<file path="config.mk">
export PLATFORM = ihp-sg13g2
export DESIGN_NAME = sync_demux
export DESIGN_NICKNAME = d
export VERILOG_FILES = /design/src/rtl/sync_demux.sv
export SDC_FILE = /design/constraint.sdc
export NUM_CORES = 1
export LEC_CHECK = 0
export BUFFER_PORTS_ARGS = -buffer_cell sg13g2_buf_2
export CORE_MARGIN = 35
export CORE_UTILIZATION = 30
export CTS_BUF_LIST = sg13g2_buf_4 sg13g2_buf_8
export CTS_CLUSTER_DIAMETER = 50
export DETAILED_ROUTE_END_ITERATION = 16
export PLACE_DENSITY = 0.53
export SKIP_CTS_REPAIR_TIMING = 1
export SYNTH_ARGS = -nofsm -noshare
export SYNTH_HDL_FRONTEND = slang
export SYNTH_SLANG_ARGS = --single-unit
</file>
<file path="constraint.sdc">
create_clock -name clk -period 1.9 [get_ports clk]
set_clock_uncertainty 0.2 [all_clocks]
set_input_delay 0.285 -clock clk [delete_from_list [all_inputs] [get_ports clk]]
set_output_delay 0.285 -clock clk [all_outputs]
set_load 0.02 [all_outputs]
</file>
<file path="src/rtl/sync_demux.sv">
// rtl/sync_demux.sv - registered 1-to-2 demultiplexer with per-output holding slots
// Each output owns one valid/ready slot; addr steers a beat to y1, y2, both, or the drop counter.
module sync_demux #(
    parameter int W     = 8,
    parameter int CNT_W = 8
) (
    input  logic             clk,
    input  logic             clr,
    input  logic [W-1:0]     x,
    input  logic             x_valid,
    output logic             x_ready,
    input  logic [1:0]       addr,
    output logic [W-1:0]     y1,
    output logic             y1_valid,
    input  logic             y1_ready,
    output logic [W-1:0]     y2,
    output logic             y2_valid,
    input  logic             y2_ready,
    output logic [CNT_W-1:0] drop_cnt
);

    localparam logic [1:0] ADDR_Y1    = 2'd0;
    localparam logic [1:0] ADDR_Y2    = 2'd1;
    localparam logic [1:0] ADDR_BCAST = 2'd2;
    localparam logic [1:0] ADDR_DROP  = 2'd3;

    logic [W-1:0]     y1_q, y1_d;
    logic [W-1:0]     y2_q, y2_d;
    logic             y1_valid_q, y1_valid_d;
    logic             y2_valid_q, y2_valid_d;
    logic [CNT_W-1:0] drop_cnt_q, drop_cnt_d;

    logic free1, free2;
    logic route1, route2, route_drop;
    logic acc;

    assign free1      = !y1_valid_q || y1_ready;
    assign free2      = !y2_valid_q || y2_ready;
    assign route1     = (addr == ADDR_Y1) || (addr == ADDR_BCAST);
    assign route2     = (addr == ADDR_Y2) || (addr == ADDR_BCAST);
    assign route_drop = (addr == ADDR_DROP);

    // Broadcast demands both slots free so the two loads stay atomic.
    always_comb begin
        x_ready = 1'b0;
        if (!clr) begin
            case (addr)
                ADDR_Y1:    x_ready = free1;
                ADDR_Y2:    x_ready = free2;
                ADDR_BCAST: x_ready = free1 && free2;
                default:    x_ready = 1'b1;
            endcase
        end
    end

    assign acc = x_valid && x_ready;

    always_comb begin
        y1_d       = y1_q;
        y2_d       = y2_q;
        y1_valid_d = y1_valid_q;
        y2_valid_d = y2_valid_q;
        drop_cnt_d = drop_cnt_q;

        // A new load takes priority over a same-cycle drain, giving back-to-back flow.
        if (acc && route1) begin
            y1_d       = x;
            y1_valid_d = 1'b1;
        end else if (y1_valid_q && y1_ready) begin
            y1_valid_d = 1'b0;
        end

        if (acc && route2) begin
            y2_d       = x;
            y2_valid_d = 1'b1;
        end else if (y2_valid_q && y2_ready) begin
            y2_valid_d = 1'b0;
        end

        if (acc && route_drop && (drop_cnt_q != {CNT_W{1'b1}})) begin
            drop_cnt_d = drop_cnt_q + 1'b1;
        end
    end

    always_ff @(posedge clk or posedge clr) begin
        if (clr) begin
            y1_q       <= '0;
            y2_q       <= '0;
            y1_valid_q <= 1'b0;
            y2_valid_q <= 1'b0;
            drop_cnt_q <= '0;
        end else begin
            y1_q       <= y1_d;
            y2_q       <= y2_d;
            y1_valid_q <= y1_valid_d;
            y2_valid_q <= y2_valid_d;
            drop_cnt_q <= drop_cnt_d;
        end
    end

    assign y1       = y1_q;
    assign y2       = y2_q;
    assign y1_valid = y1_valid_q;
    assign y2_valid = y2_valid_q;
    assign drop_cnt = drop_cnt_q;

endmodule
</file>
# Word-level counts from Yosys, hierarchy flattened
# Index checks and enable logic that the tools add are counted.
totals:
  regBits: 26
  latch_bits: 0
  ram_bits: 0
  romBits: 0
  inputBits: 15
  word_cells: 33
  memories: 0
classes:
  add_sub_neg: 1
  mul: 0
  div: 0
  magnitude_cmp: 0
  eq_ne: 4
  shift: 0
  muxes: 6
  n_bitwise: 0
  n_reduce_logical: 17
ops:
  columns: ["operator", "count"]
  rows:
  - ["$add A8 B1 Y8 const B", 1]
  - ["$logic_and A1 B1 Y1", 8]
  - ["$ne A8 B8 Y1 const B", 1]
  - ["$mux W1", 5]
  - ["$eq A2 B2 Y1 const B", 2]
  - ["$logic_or A1 B1 Y1", 4]
  - ["$reduce_bool A2 Y1", 2]
  - ["$pmux W1 S3", 1]
  - ["$eq A2 B1 Y1 const B", 1]
  - ["$logic_not A1 Y1", 2]
  - ["$logic_not A2 Y1", 1]

# Longest topological paths before layout
# Gate-level depths: netlist of the first run.
logic_depth:
  ltp_word: 8
  ltp_mapped: 5
  depth_no_buf: 4

# Worst setup path after synthesis of the first run
# OpenSTA, ideal clock, no wires.
synth_timing:
  path_type: "input port to flip-flop"
  from: "input clr"
  to: "register y2_q[0] (netlist: y2[0])"
  setup_time_ns: 0.122
  arrival_ns: 1.245
  required_ns: 1.578
  setup_slack_ns: 0.333
  stages: 4
  n_path_buf: 0
  path_cell_list: "inv_1 -> o21ai_1 -> nor2_2 -> mux2_1"
synth_between:
  elab_chain_cells: 3
synth_rtl:
  columns: ["item", "line_no", "source"]
  rows:
  - ["start: declaration", "8", "input logic clr,"]
  - ["$mux W1", "46", "if (!clr) begin"]
  - ["$logic_and A1 B1 Y1", "56", "assign acc = x_valid && x_ready;"]
  - ["$logic_and A1 B1 Y1", "73", "if (acc && route2) begin"]
  - ["end signal: assignment", "94", "y2_q <= y2_d;"]
  - ["end: declaration", "28", "logic [W-1:0] y2_q, y2_d;"]
# Every way passes these cells.
# A chain may end at the register's enable or synchronous reset.

# Worst setup path after layout of the first run
layout_timing:
  from: "input clr"
  to: "output x_ready"
layout_between:
  elab_chain_cells: 1
layout_rtl:
  columns: ["item", "line_no", "source"]
  rows:
  - ["$mux W1", "46", null]
  - ["end: declaration", "11", "output logic x_ready,"]
# Every way passes these cells.

==> flow_summary.ini, run 1 <==
[die]
die_h_um = 152
ioPinCount = 42
core_um2 = 6520
die_area_um2 = 23200
std_cell_rows = 21
nWellTaps = 0
die_w_um = 152
start_util = 0.312

[sta]
finalSetupViolCount = 0
hold_viol = 0
slew_violations = 0
fin_crit_sh = 0.728
max_freq_mhz = 723
grt_setup_unrepaired = false
worst_pin_slew_ns = 0.267
min_period_ns = 1.38
setup_ws_ns = 0.517
relSlewSlack = 0.894
finalSetupTns_ns = 0
drv_fanout = 0

[clock_tree]
root_buffer = buf_4
clk_latency_ns = 0.19
clk_path_buf_depth = 2
cts.htree.levels = 2
numClockSinks = 26
cts_tree = built
cts.reportedPaths.clkPinSlew_ns = 0.05
cts_buffers = 5

[detailed_routing]
wl_metal2_um = 2120
wire_per_inst_um = 31.9
routed-wl-metal3_um = 2320
drt-total-wl_um = 4460
vias = 787
drtIter0Drc = 16
drc_errors = 0
wl_metal4_um = 23
routed_via_density = 5.62
firstDrtPassIters = 4
ant_nets = 0

[power_and_ir_drop]
leakagePower_nw = 265
vdd_ir_drop_max_v = 0.00451
power.density_nw_per_um2 = 595

[synthesis]
syn-instance-count = 88
yosys_warnings = 1
synth_top_cell_by_area = dfrbpq_1
synth_area_um2 = 2030
syn_nets = 103
ys_seq_elements = 26
syn_avg_cell_area_um2 = 23.1
ys_seq_area_frac = 0.626
synth_cell_type_count = 20
yosys.area.top_type_share = 0.626
synth_area_leaders = dfrbpq_1, mux2_1, nand2b_1

[grt]
use_metal2 = 0.0527
grt_pass1_wl_um = 6330
grt.metal4_usage = 0
antenna_found_initial = 0
grt-ovfl-total = 0
first_global_vias = 875
globalRoute.busiestLayer = Metal2
use_metal3 = 0.0499
grt_util_all_layers = 0.0256
grt_start_max_net_pins = 9

[worst_setup_path]
worstPathMaxFanout = 7
required_ns = 1.41
crit_path_start = clr
critPathKind = in -> out
r2r_end = y1[7]$_DFFE_PP0P_
critPathLaunchType = input pin
arrival_ns = 0.90
critPathCaptureType = output pin
endpoint = x_ready
r2r-start = y1_valid$_DFFE_PP0P_
r2r_setup_slack_ns = 0.63
r2r_cells = 5

[outcome]
outcome = completed

[finish]
design_area_um2 = 2510
seqCellArea_um2 = 1270
diodes = 0
nNetsFinal = 155
final_common_cell = buf_2
multi_input_area_um2 = 729
final_cell_mix = buf_2, dfrbpq_1, mux2_1
fillers = 412
area_growth_pct = 23.5
layout-drive-gt1-share = 0.357

[hold_path]
hold_path_class = in -> reg

[place]
port_buffers = 41
dp_hpwl_um = 3760
preCtsSetupSlack_ns = 0.391
placed_area_um2 = 2430
gp_congestion = 0.552

[run]
cap_violations = 0
-- worst min path at each step --
stage | startpoint | to | slack (ns) | cells after the start
2_1_floorplan | drop_cnt[2]$_DFFE_PP0P_ | drop_cnt[2]$_DFFE_PP0P_ | 0.13 | 2
3_3_place_gp | drop_cnt[2]$_DFFE_PP0P_ | drop_cnt[2]$_DFFE_PP0P_ | 0.09 | 2
3_5_place_dp | drop_cnt[2]$_DFFE_PP0P_ | drop_cnt[2]$_DFFE_PP0P_ | 0.1 | 2
4_1_cts | x[3] | y2[3]$_DFFE_PP0P_ | 0.08 | 2
5_1_grt | x[4] | y1[4]$_DFFE_PP0P_ | 0.08 | 2
6_report | x[0] | y1[0]$_DFFE_PP0P_ | 0.09 | 2
-- logic make-up (layout without fill, tap and decap cells) --
| kind of cell | after synthesis | count (layout) | share of synthesized area |
|---|---|---|---|
| buffers and inverters | 4 | 56 | 0.0152 |
| xor gates and xnor gates | 4 | 4 | 0.0285 |
| and+or+nand+nor | 30 | 30 | 0.143 |
| DFF | 26 | 26 | 0.626 |
| AOI/OAI and AO/OA | 6 | 6 | 0.0268 |
| muxes | 18 | 18 | 0.161 |
-- stage by stage --
step                instances  hold slack (ns)   util  power (mW)
floorplan                  88            0.135      -        1.14
global placement          133           0.0873  0.373        1.30
detailed placement        133           0.0998  0.373        1.30
CTS                       140           0.0814  0.385        1.51
global route              140           0.0768  0.385        1.56
finish                    140           0.0889  0.385        1.49
-- registers in the layout (all words and copies together) (netlist names) --
signal / flops
drop_cnt: 8
y1: 8
y1_valid: 1
y2: 8
y2_valid: 1
-- cell usage after synthesis --
cell type	count
nor2_1	2
nor3_2	1
nand3_1	6
o21ai_1	3
inv_1	3
nand3b_1	1
nand2_1	3
and4_1	1
buf_4	1
nor2b_2	1
dfrbpq_1	26
nor2b_1	3
xor2_1	1
a21oi_1	3
mux2_1	18
nand2b_1	7
nor2_2	2
xnor2_1	3
nand4_1	2
nor3_1	1
-- layer usage --
metal,part of all wire,vias to the layer above
Metal2,0.48,348
Metal1,-,432
Metal5,0,-
Metal3,0.52,7
Metal4,0.0052,0
-- critical path: stages --
cell,delay [ns]
buf_2,0.06
inv_1,0.05
buf_1,0.18
o21ai_1,0.12
nor2b_1,0.08
buf_2,0.12
-- layout make-up --
| type | count | share of cell area |
|---|---|---|
| Clock buffer | 5 | 0.0289 |
| Clock inverter | 2 | 0.00434 |
| Inverter | 3 | 0.00650 |
| Multi-Input combinational cell | 58 | 0.290 |
| Sequential cell | 26 | 0.507 |
| Timing Repair Buffer | 46 | 0.163 |
-- report_power, final --
part	switching [mW]	internal, mW	total [mW]
sequential	0.0615	0.910	0.972
clock	0.109	0.100	0.210
combinational	0.167	0.144	0.312
total	0.338	1.15	1.49
Note: power is estimated with default switching activity, not from simulation.
==> inputs of run 2 (changes only) <==
--- a/config.mk
+++ b/config.mk
@@ -11,7 +11,7 @@
 export CTS_BUF_LIST = sg13g2_buf_4 sg13g2_buf_8
 export CTS_CLUSTER_DIAMETER = 50
 export DETAILED_ROUTE_END_ITERATION = 16
-export PLACE_DENSITY = 0.53
+export PLACE_DENSITY = 0.55
 export SKIP_CTS_REPAIR_TIMING = 1
 export SYNTH_ARGS = -nofsm -noshare
 export SYNTH_HDL_FRONTEND = slang
==> constraint.sdc (replaced) <==
create_clock -name clk -period 1.26 [get_ports clk]
set_clock_uncertainty 0.2 [all_clocks]
set_input_delay 0.189 -clock clk [delete_from_list [all_inputs] [get_ports clk]]
set_output_delay 0.189 -clock clk [all_outputs]
set_load 0.02 [all_outputs]
==> run 2 against run 1 <==
  * Clock power up 55%
  * Design area grew 5.9%
  * Register-to-register slack lost 0.56 ns
  * Worst setup slack lost 0.45 ns
  * Die area unchanged
  * Sequential share of layout area down 2.8 points
  * Critical path depth fell by 2
  * Routed wire length increased by 4.5%
  * Utilization increased by 2.3 points
  * Clock-buffer cell count is the same
  * Cell count up 7.1%
  * Critical endpoint is now drop_cnt[1]$_DFFE_PP0P_
==> flow_summary.ini, run 2 (synthesized netlist as in run 1, its figures left out) <==
[worst_setup_path]
path_cells = nand3_1 -> nor3_1 -> nand3b_1 -> xnor2_1
r2r_end = drop_cnt[1]$_DFFE_PP0P_
arrival_ns = 1.05
critPathLaunchType = flip-flop
worstPathMaxFanout = 5
critPathCaptureType = flip-flop
r2r_setup_slack_ns = 0.07
crit_slowest_cell = dfrbpq_1
required_ns = 1.12
r2r-start = drop_cnt[0]$_DFFE_PP0P_
critPathKind = reg -> reg
r2r_cells = 4
max_stage_delay_ns = 0.24

[sta]
hold_viol = 0
finalSetupTns_ns = 0
min_period_ns = 1.19
timing.hold.ws_ns = 0.0101
slew_violations = 0
worst_pin_slew_ns = 0.239
drv_fanout = 0
max_freq_mhz = 841
grt_setup_unrepaired = false
setup_ws_ns = 0.0710
finalSetupViolCount = 0
relSlewSlack = 0.905
fin_crit_sh = 0.944

[detailed_routing]
ant_nets = 0
routed_via_density = 5.48
drtIter0Drc = 21
wire_per_inst_um = 31.1
drt-total-wl_um = 4660
vias = 822
drc_errors = 0
firstDrtPassIters = 4

[grt]
grt_util_all_layers = 0.0266
grt_start_max_net_pins = 9
antenna_found_initial = 0
grt_pass1_wl_um = 6700
first_global_vias = 889
grt-ovfl-total = 0

[hold_path]
whs_path_depth = 3
min_from = x_valid
hold_path_class = in -> reg
min_to = y1_valid$_DFFE_PP0P_

[finish]
final_cell_mix = buf_2, dfrbpq_1, mux2_1
area_growth_pct = 30.8
fillers = 407
utilization = 0.408
final_common_cell = buf_2
layout-drive-gt1-share = 0.347
nNetsFinal = 165
diodes = 0

[clock_tree]
numClockSinks = 26
cts_buffers = 5
clk_latency_ns = 0.19
clk_path_buf_depth = 2
cts.htree.levels = 2
root_buffer = buf_4
cts.reportedPaths.clkPinSlew_ns = 0.05
cts_tree = built

[die]
die_h_um = 152
core_um2 = 6520
start_util = 0.312
die_area_um2 = 23200
std_cell_rows = 21
die_w_um = 152
ioPinCount = 42
nWellTaps = 0

[power_and_ir_drop]
power.density_nw_per_um2 = 855
leakagePower_nw = 256
vdd_ir_drop_max_v = 0.00632

[run]
cap_violations = 0

[place]
preCtsSetupSlack_ns = -0.0308
dp_hpwl_um = 3820
port_buffers = 41
gp_congestion = 0.550

[outcome]
outcome = completed
==> run 2: cell count changes in the layout (fill, tap and decap cells not counted), sizes merged <==
| cell | before | now |
|---|---|---|
| dlygate4sd3 | 0 | 8 |
| buf | 51 | 53 |
==> run 2: area by class of cell <==
class | instances | area, um^2 | area share
Sequential cell | 26 | 1270 | 0.479
Multi-Input combinational cell | 58 | 729 | 0.274
Timing Repair Buffer | 56 | 555 | 0.209
Clock buffer | 5 | 72.6 | 0.0273
Inverter | 3 | 18.1 | 0.00682
Clock inverter | 2 | 10.9 | 0.00409
==> run 2: worst max-delay path, delay by kind of cell, from the launching register on <==
family / cells / cell delay, ns
simple gates: 3 / 0.53
flops: 1 / 0.24
xor+xnor: 1 / 0.09
==> run 2: through the flow <==
stage          instance area (um^2)  std cells  power (mW)
6_report                       2660        150        2.27
5_1_grt                        2660        150        2.38
4_1_cts                        2520        141        2.29
3_5_place_dp                   2440        134        1.97
3_3_place_gp                   2440        134        1.96
2_1_floorplan                  2040         88        1.72
==> run 2: worst max path at each step <==
stage / end / slack (ns) / cells past startpoint / startpoint
after floorplan: y2[0]$_DFFE_PP0P_ / 0.03 / 4 / clr
after global placement: y2[1]$_DFFE_PP0P_ / -0.02 / 5 / addr[0]
after detailed placement: y2[7]$_DFFE_PP0P_ / -0.03 / 5 / addr[0]
after CTS: x_ready / 0.06 / 4 / y1_valid$_DFFE_PP0P_
after global routing: y1[5]$_DFFE_PP0P_ / 0.002 / 5 / y1_valid$_DFFE_PP0P_
final: drop_cnt[1]$_DFFE_PP0P_ / 0.07 / 4 / drop_cnt[0]$_DFFE_PP0P_
==> run 2: where the power goes <==
group          internal, mW  switching, mW  total, mW
logic                 0.232          0.256      0.488
clock network         0.152          0.174      0.325
registers              1.37         0.0895       1.46
total                  1.76          0.519       2.27
==> run 2: layer usage <==
layer   GRT usage  part of all wire  wire (um)
Metal3     0.0518              0.52       2400
Metal5          0                 0          0
Metal2     0.0544              0.48       2260
Metal4          0           0.00021          1
==> inputs of run 3 (changes only) <==
--- a/config.mk
+++ b/config.mk
@@ -6,12 +6,12 @@
 export NUM_CORES = 1
 export LEC_CHECK = 0
 export BUFFER_PORTS_ARGS = -buffer_cell sg13g2_buf_2
-export CORE_MARGIN = 35
 export CORE_UTILIZATION = 30
 export CTS_BUF_LIST = sg13g2_buf_4 sg13g2_buf_8
 export CTS_CLUSTER_DIAMETER = 50
 export DETAILED_ROUTE_END_ITERATION = 16
-export PLACE_DENSITY = 0.55
+export PLACE_DENSITY = 0.52
+export SETUP_SLACK_MARGIN = 0.3
 export SKIP_CTS_REPAIR_TIMING = 1
 export SYNTH_ARGS = -nofsm -noshare
 export SYNTH_HDL_FRONTEND = slang
==> run 3 against run 2 <==
  * Flip-flop and latch count unchanged
  * Critical path depth unchanged
  * Worst hold slack improved by 0.012 ns
  * Sequential power about the same
  * Via count increased by 5.8%
  * Largest power group unchanged
==> flow_summary.ini, run 3 (synthesized netlist as in run 1, its figures left out) <==
[detailed_routing]
vias = 870
drc_errors = 0
wire_per_inst_um = 24.6
ant_nets = 0
wl_metal2_um = 2240
wl_metal4_um = 13
firstDrtPassIters = 4
drt-total-wl_um = 4180
routed-wl-metal3_um = 1870
drtIter0Drc = 61
routed_via_density = 5.12

[hold_path]
hold_path_class = in -> async

[clock_tree]
clk_latency_ns = 0.19
numClockSinks = 26
cts_tree = built
clk_path_buf_depth = 2
root_buffer = buf_4
cts.htree.levels = 2
cts_buffers = 5
cts.reportedPaths.clkPinSlew_ns = 0.05

[place]
placed_area_um2 = 2470
port_buffers = 41
gp_congestion = 0.486
dp_hpwl_um = 3070

[finish]
area_growth_pct = 41.8
design_area_um2 = 2880
final_common_cell = buf_2
layout-drive-gt1-share = 0.406
nNetsFinal = 184
diodes = 0
final_cell_mix = buf_2, buf_1, mux2_1

[sta]
relSlewSlack = 0.908
fin_crit_sh = 0.917
timing.hold.ws_ns = 0.0217
slew_violations = 0
max_freq_mhz = 866
hold_viol = 0
finalSetupViolCount = 0
grt_setup_unrepaired = true
min_period_ns = 1.15
drv_fanout = 0
worst_pin_slew_ns = 0.232
finalSetupTns_ns = 0

[grt]
antenna_found_initial = 0
grt_pass1_wl_um = 5890
grt_start_max_net_pins = 9
grt-ovfl-total = 0
first_global_vias = 883
grt_util_all_layers = 0.0393

[worst_setup_path]
critPathLaunchType = flip-flop
worstPathMaxFanout = 3
critPathKind = reg -> out
required_ns = 0.87
critPathCaptureType = output pin
arrival_ns = 0.77

[die]
die_h_um = 117
std_cell_rows = 21
core_um2 = 6520
ioPinCount = 42
die_area_um2 = 13800
die_w_um = 117
start_util = 0.312
nWellTaps = 0

[run]
cap_violations = 0

[power_and_ir_drop]
power_switching_uw = 547
p_clk_frac = 0.144
internal_power_mw = 1.82
vdd_ir_drop_max_v = 0.00305
seqPwrFrac = 0.620
p_comb_frac = 0.237
power_mw = 2.36
p_sw_frac = 0.231
power.density_nw_per_um2 = 820
leakagePower_nw = 240

[outcome]
outcome = completed
## run 3: final timing paths
kind                       depth (start not counted)                 endpoint  slack, ns                     from
setup / recovery                                   4                  x_ready       0.11     y2_valid$_DFFE_PP0P_
setup reg to reg                                   9     y2_valid$_DFFE_PP0P_       0.16     y2_valid$_DFFE_PP0P_
hold reg to reg                                    1  drop_cnt[5]$_DFFE_PP0P_       0.11  drop_cnt[5]$_DFFE_PP0P_
max in group asynchronous                          4        y2[0]$_DFFE_PP0P_       0.39                      clr
hold / removal                                     2     y2_valid$_DFFE_PP0P_       0.02                      clr
min in group clk                                   3     y2_valid$_DFFE_PP0P_       0.05                  addr[1]
## run 3: final cells by class
type	instances	area (um^2)
Clock inverter	3	16.3
Inverter	3	29.0
Timing Repair Buffer	75	724
Fill cell	414	3630
Clock buffer	5	72.6
Sequential cell	26	1290
Multi-Input combinational cell	58	753
## run 3: per-layer routing
metal | share of wire | global-route usage | up-vias
Metal5 | 0.012 | 0 | -
Metal3 | 0.45 | 0.0692 | 2
Metal2 | 0.54 | 0.0906 | 375
Metal1 | - | - | 491
Metal4 | 0.0031 | 0 | 2
## run 3: worst max-delay path, stage by stage (launching register included)
cell and delay (ns):
dfrbpq_2 0.19, nand2b_1 0.09, nand2b_1 0.11, nor2b_1 0.08, buf_2 0.10
## run 3: per-stage QoR
| stage | setup WS, ns | util | instances |
|---|---|---|---|
| 2_1_floorplan | 0.179 | - | 88 |
| 3_3_place_gp | -0.00224 | 0.379 | 133 |
| 3_5_place_dp | -0.0238 | 0.379 | 133 |
| 4_1_cts | 0.0838 | 0.392 | 141 |
| 5_1_grt | 0.0450 | 0.443 | 170 |
| 6_report | 0.105 | 0.443 | 170 |
## run 3: power by group through the flow
stage / Sequential [mW] / Combinational (mW) / Clock (mW)
2_1_floorplan: 1.59 / 0.151 / 0
3_3_place_gp: 1.49 / 0.466 / 0
3_5_place_dp: 1.49 / 0.473 / 0
4_1_cts: 1.48 / 0.475 / 0.349
5_1_grt: 1.49 / 0.608 / 0.377
6_report: 1.47 / 0.559 / 0.340
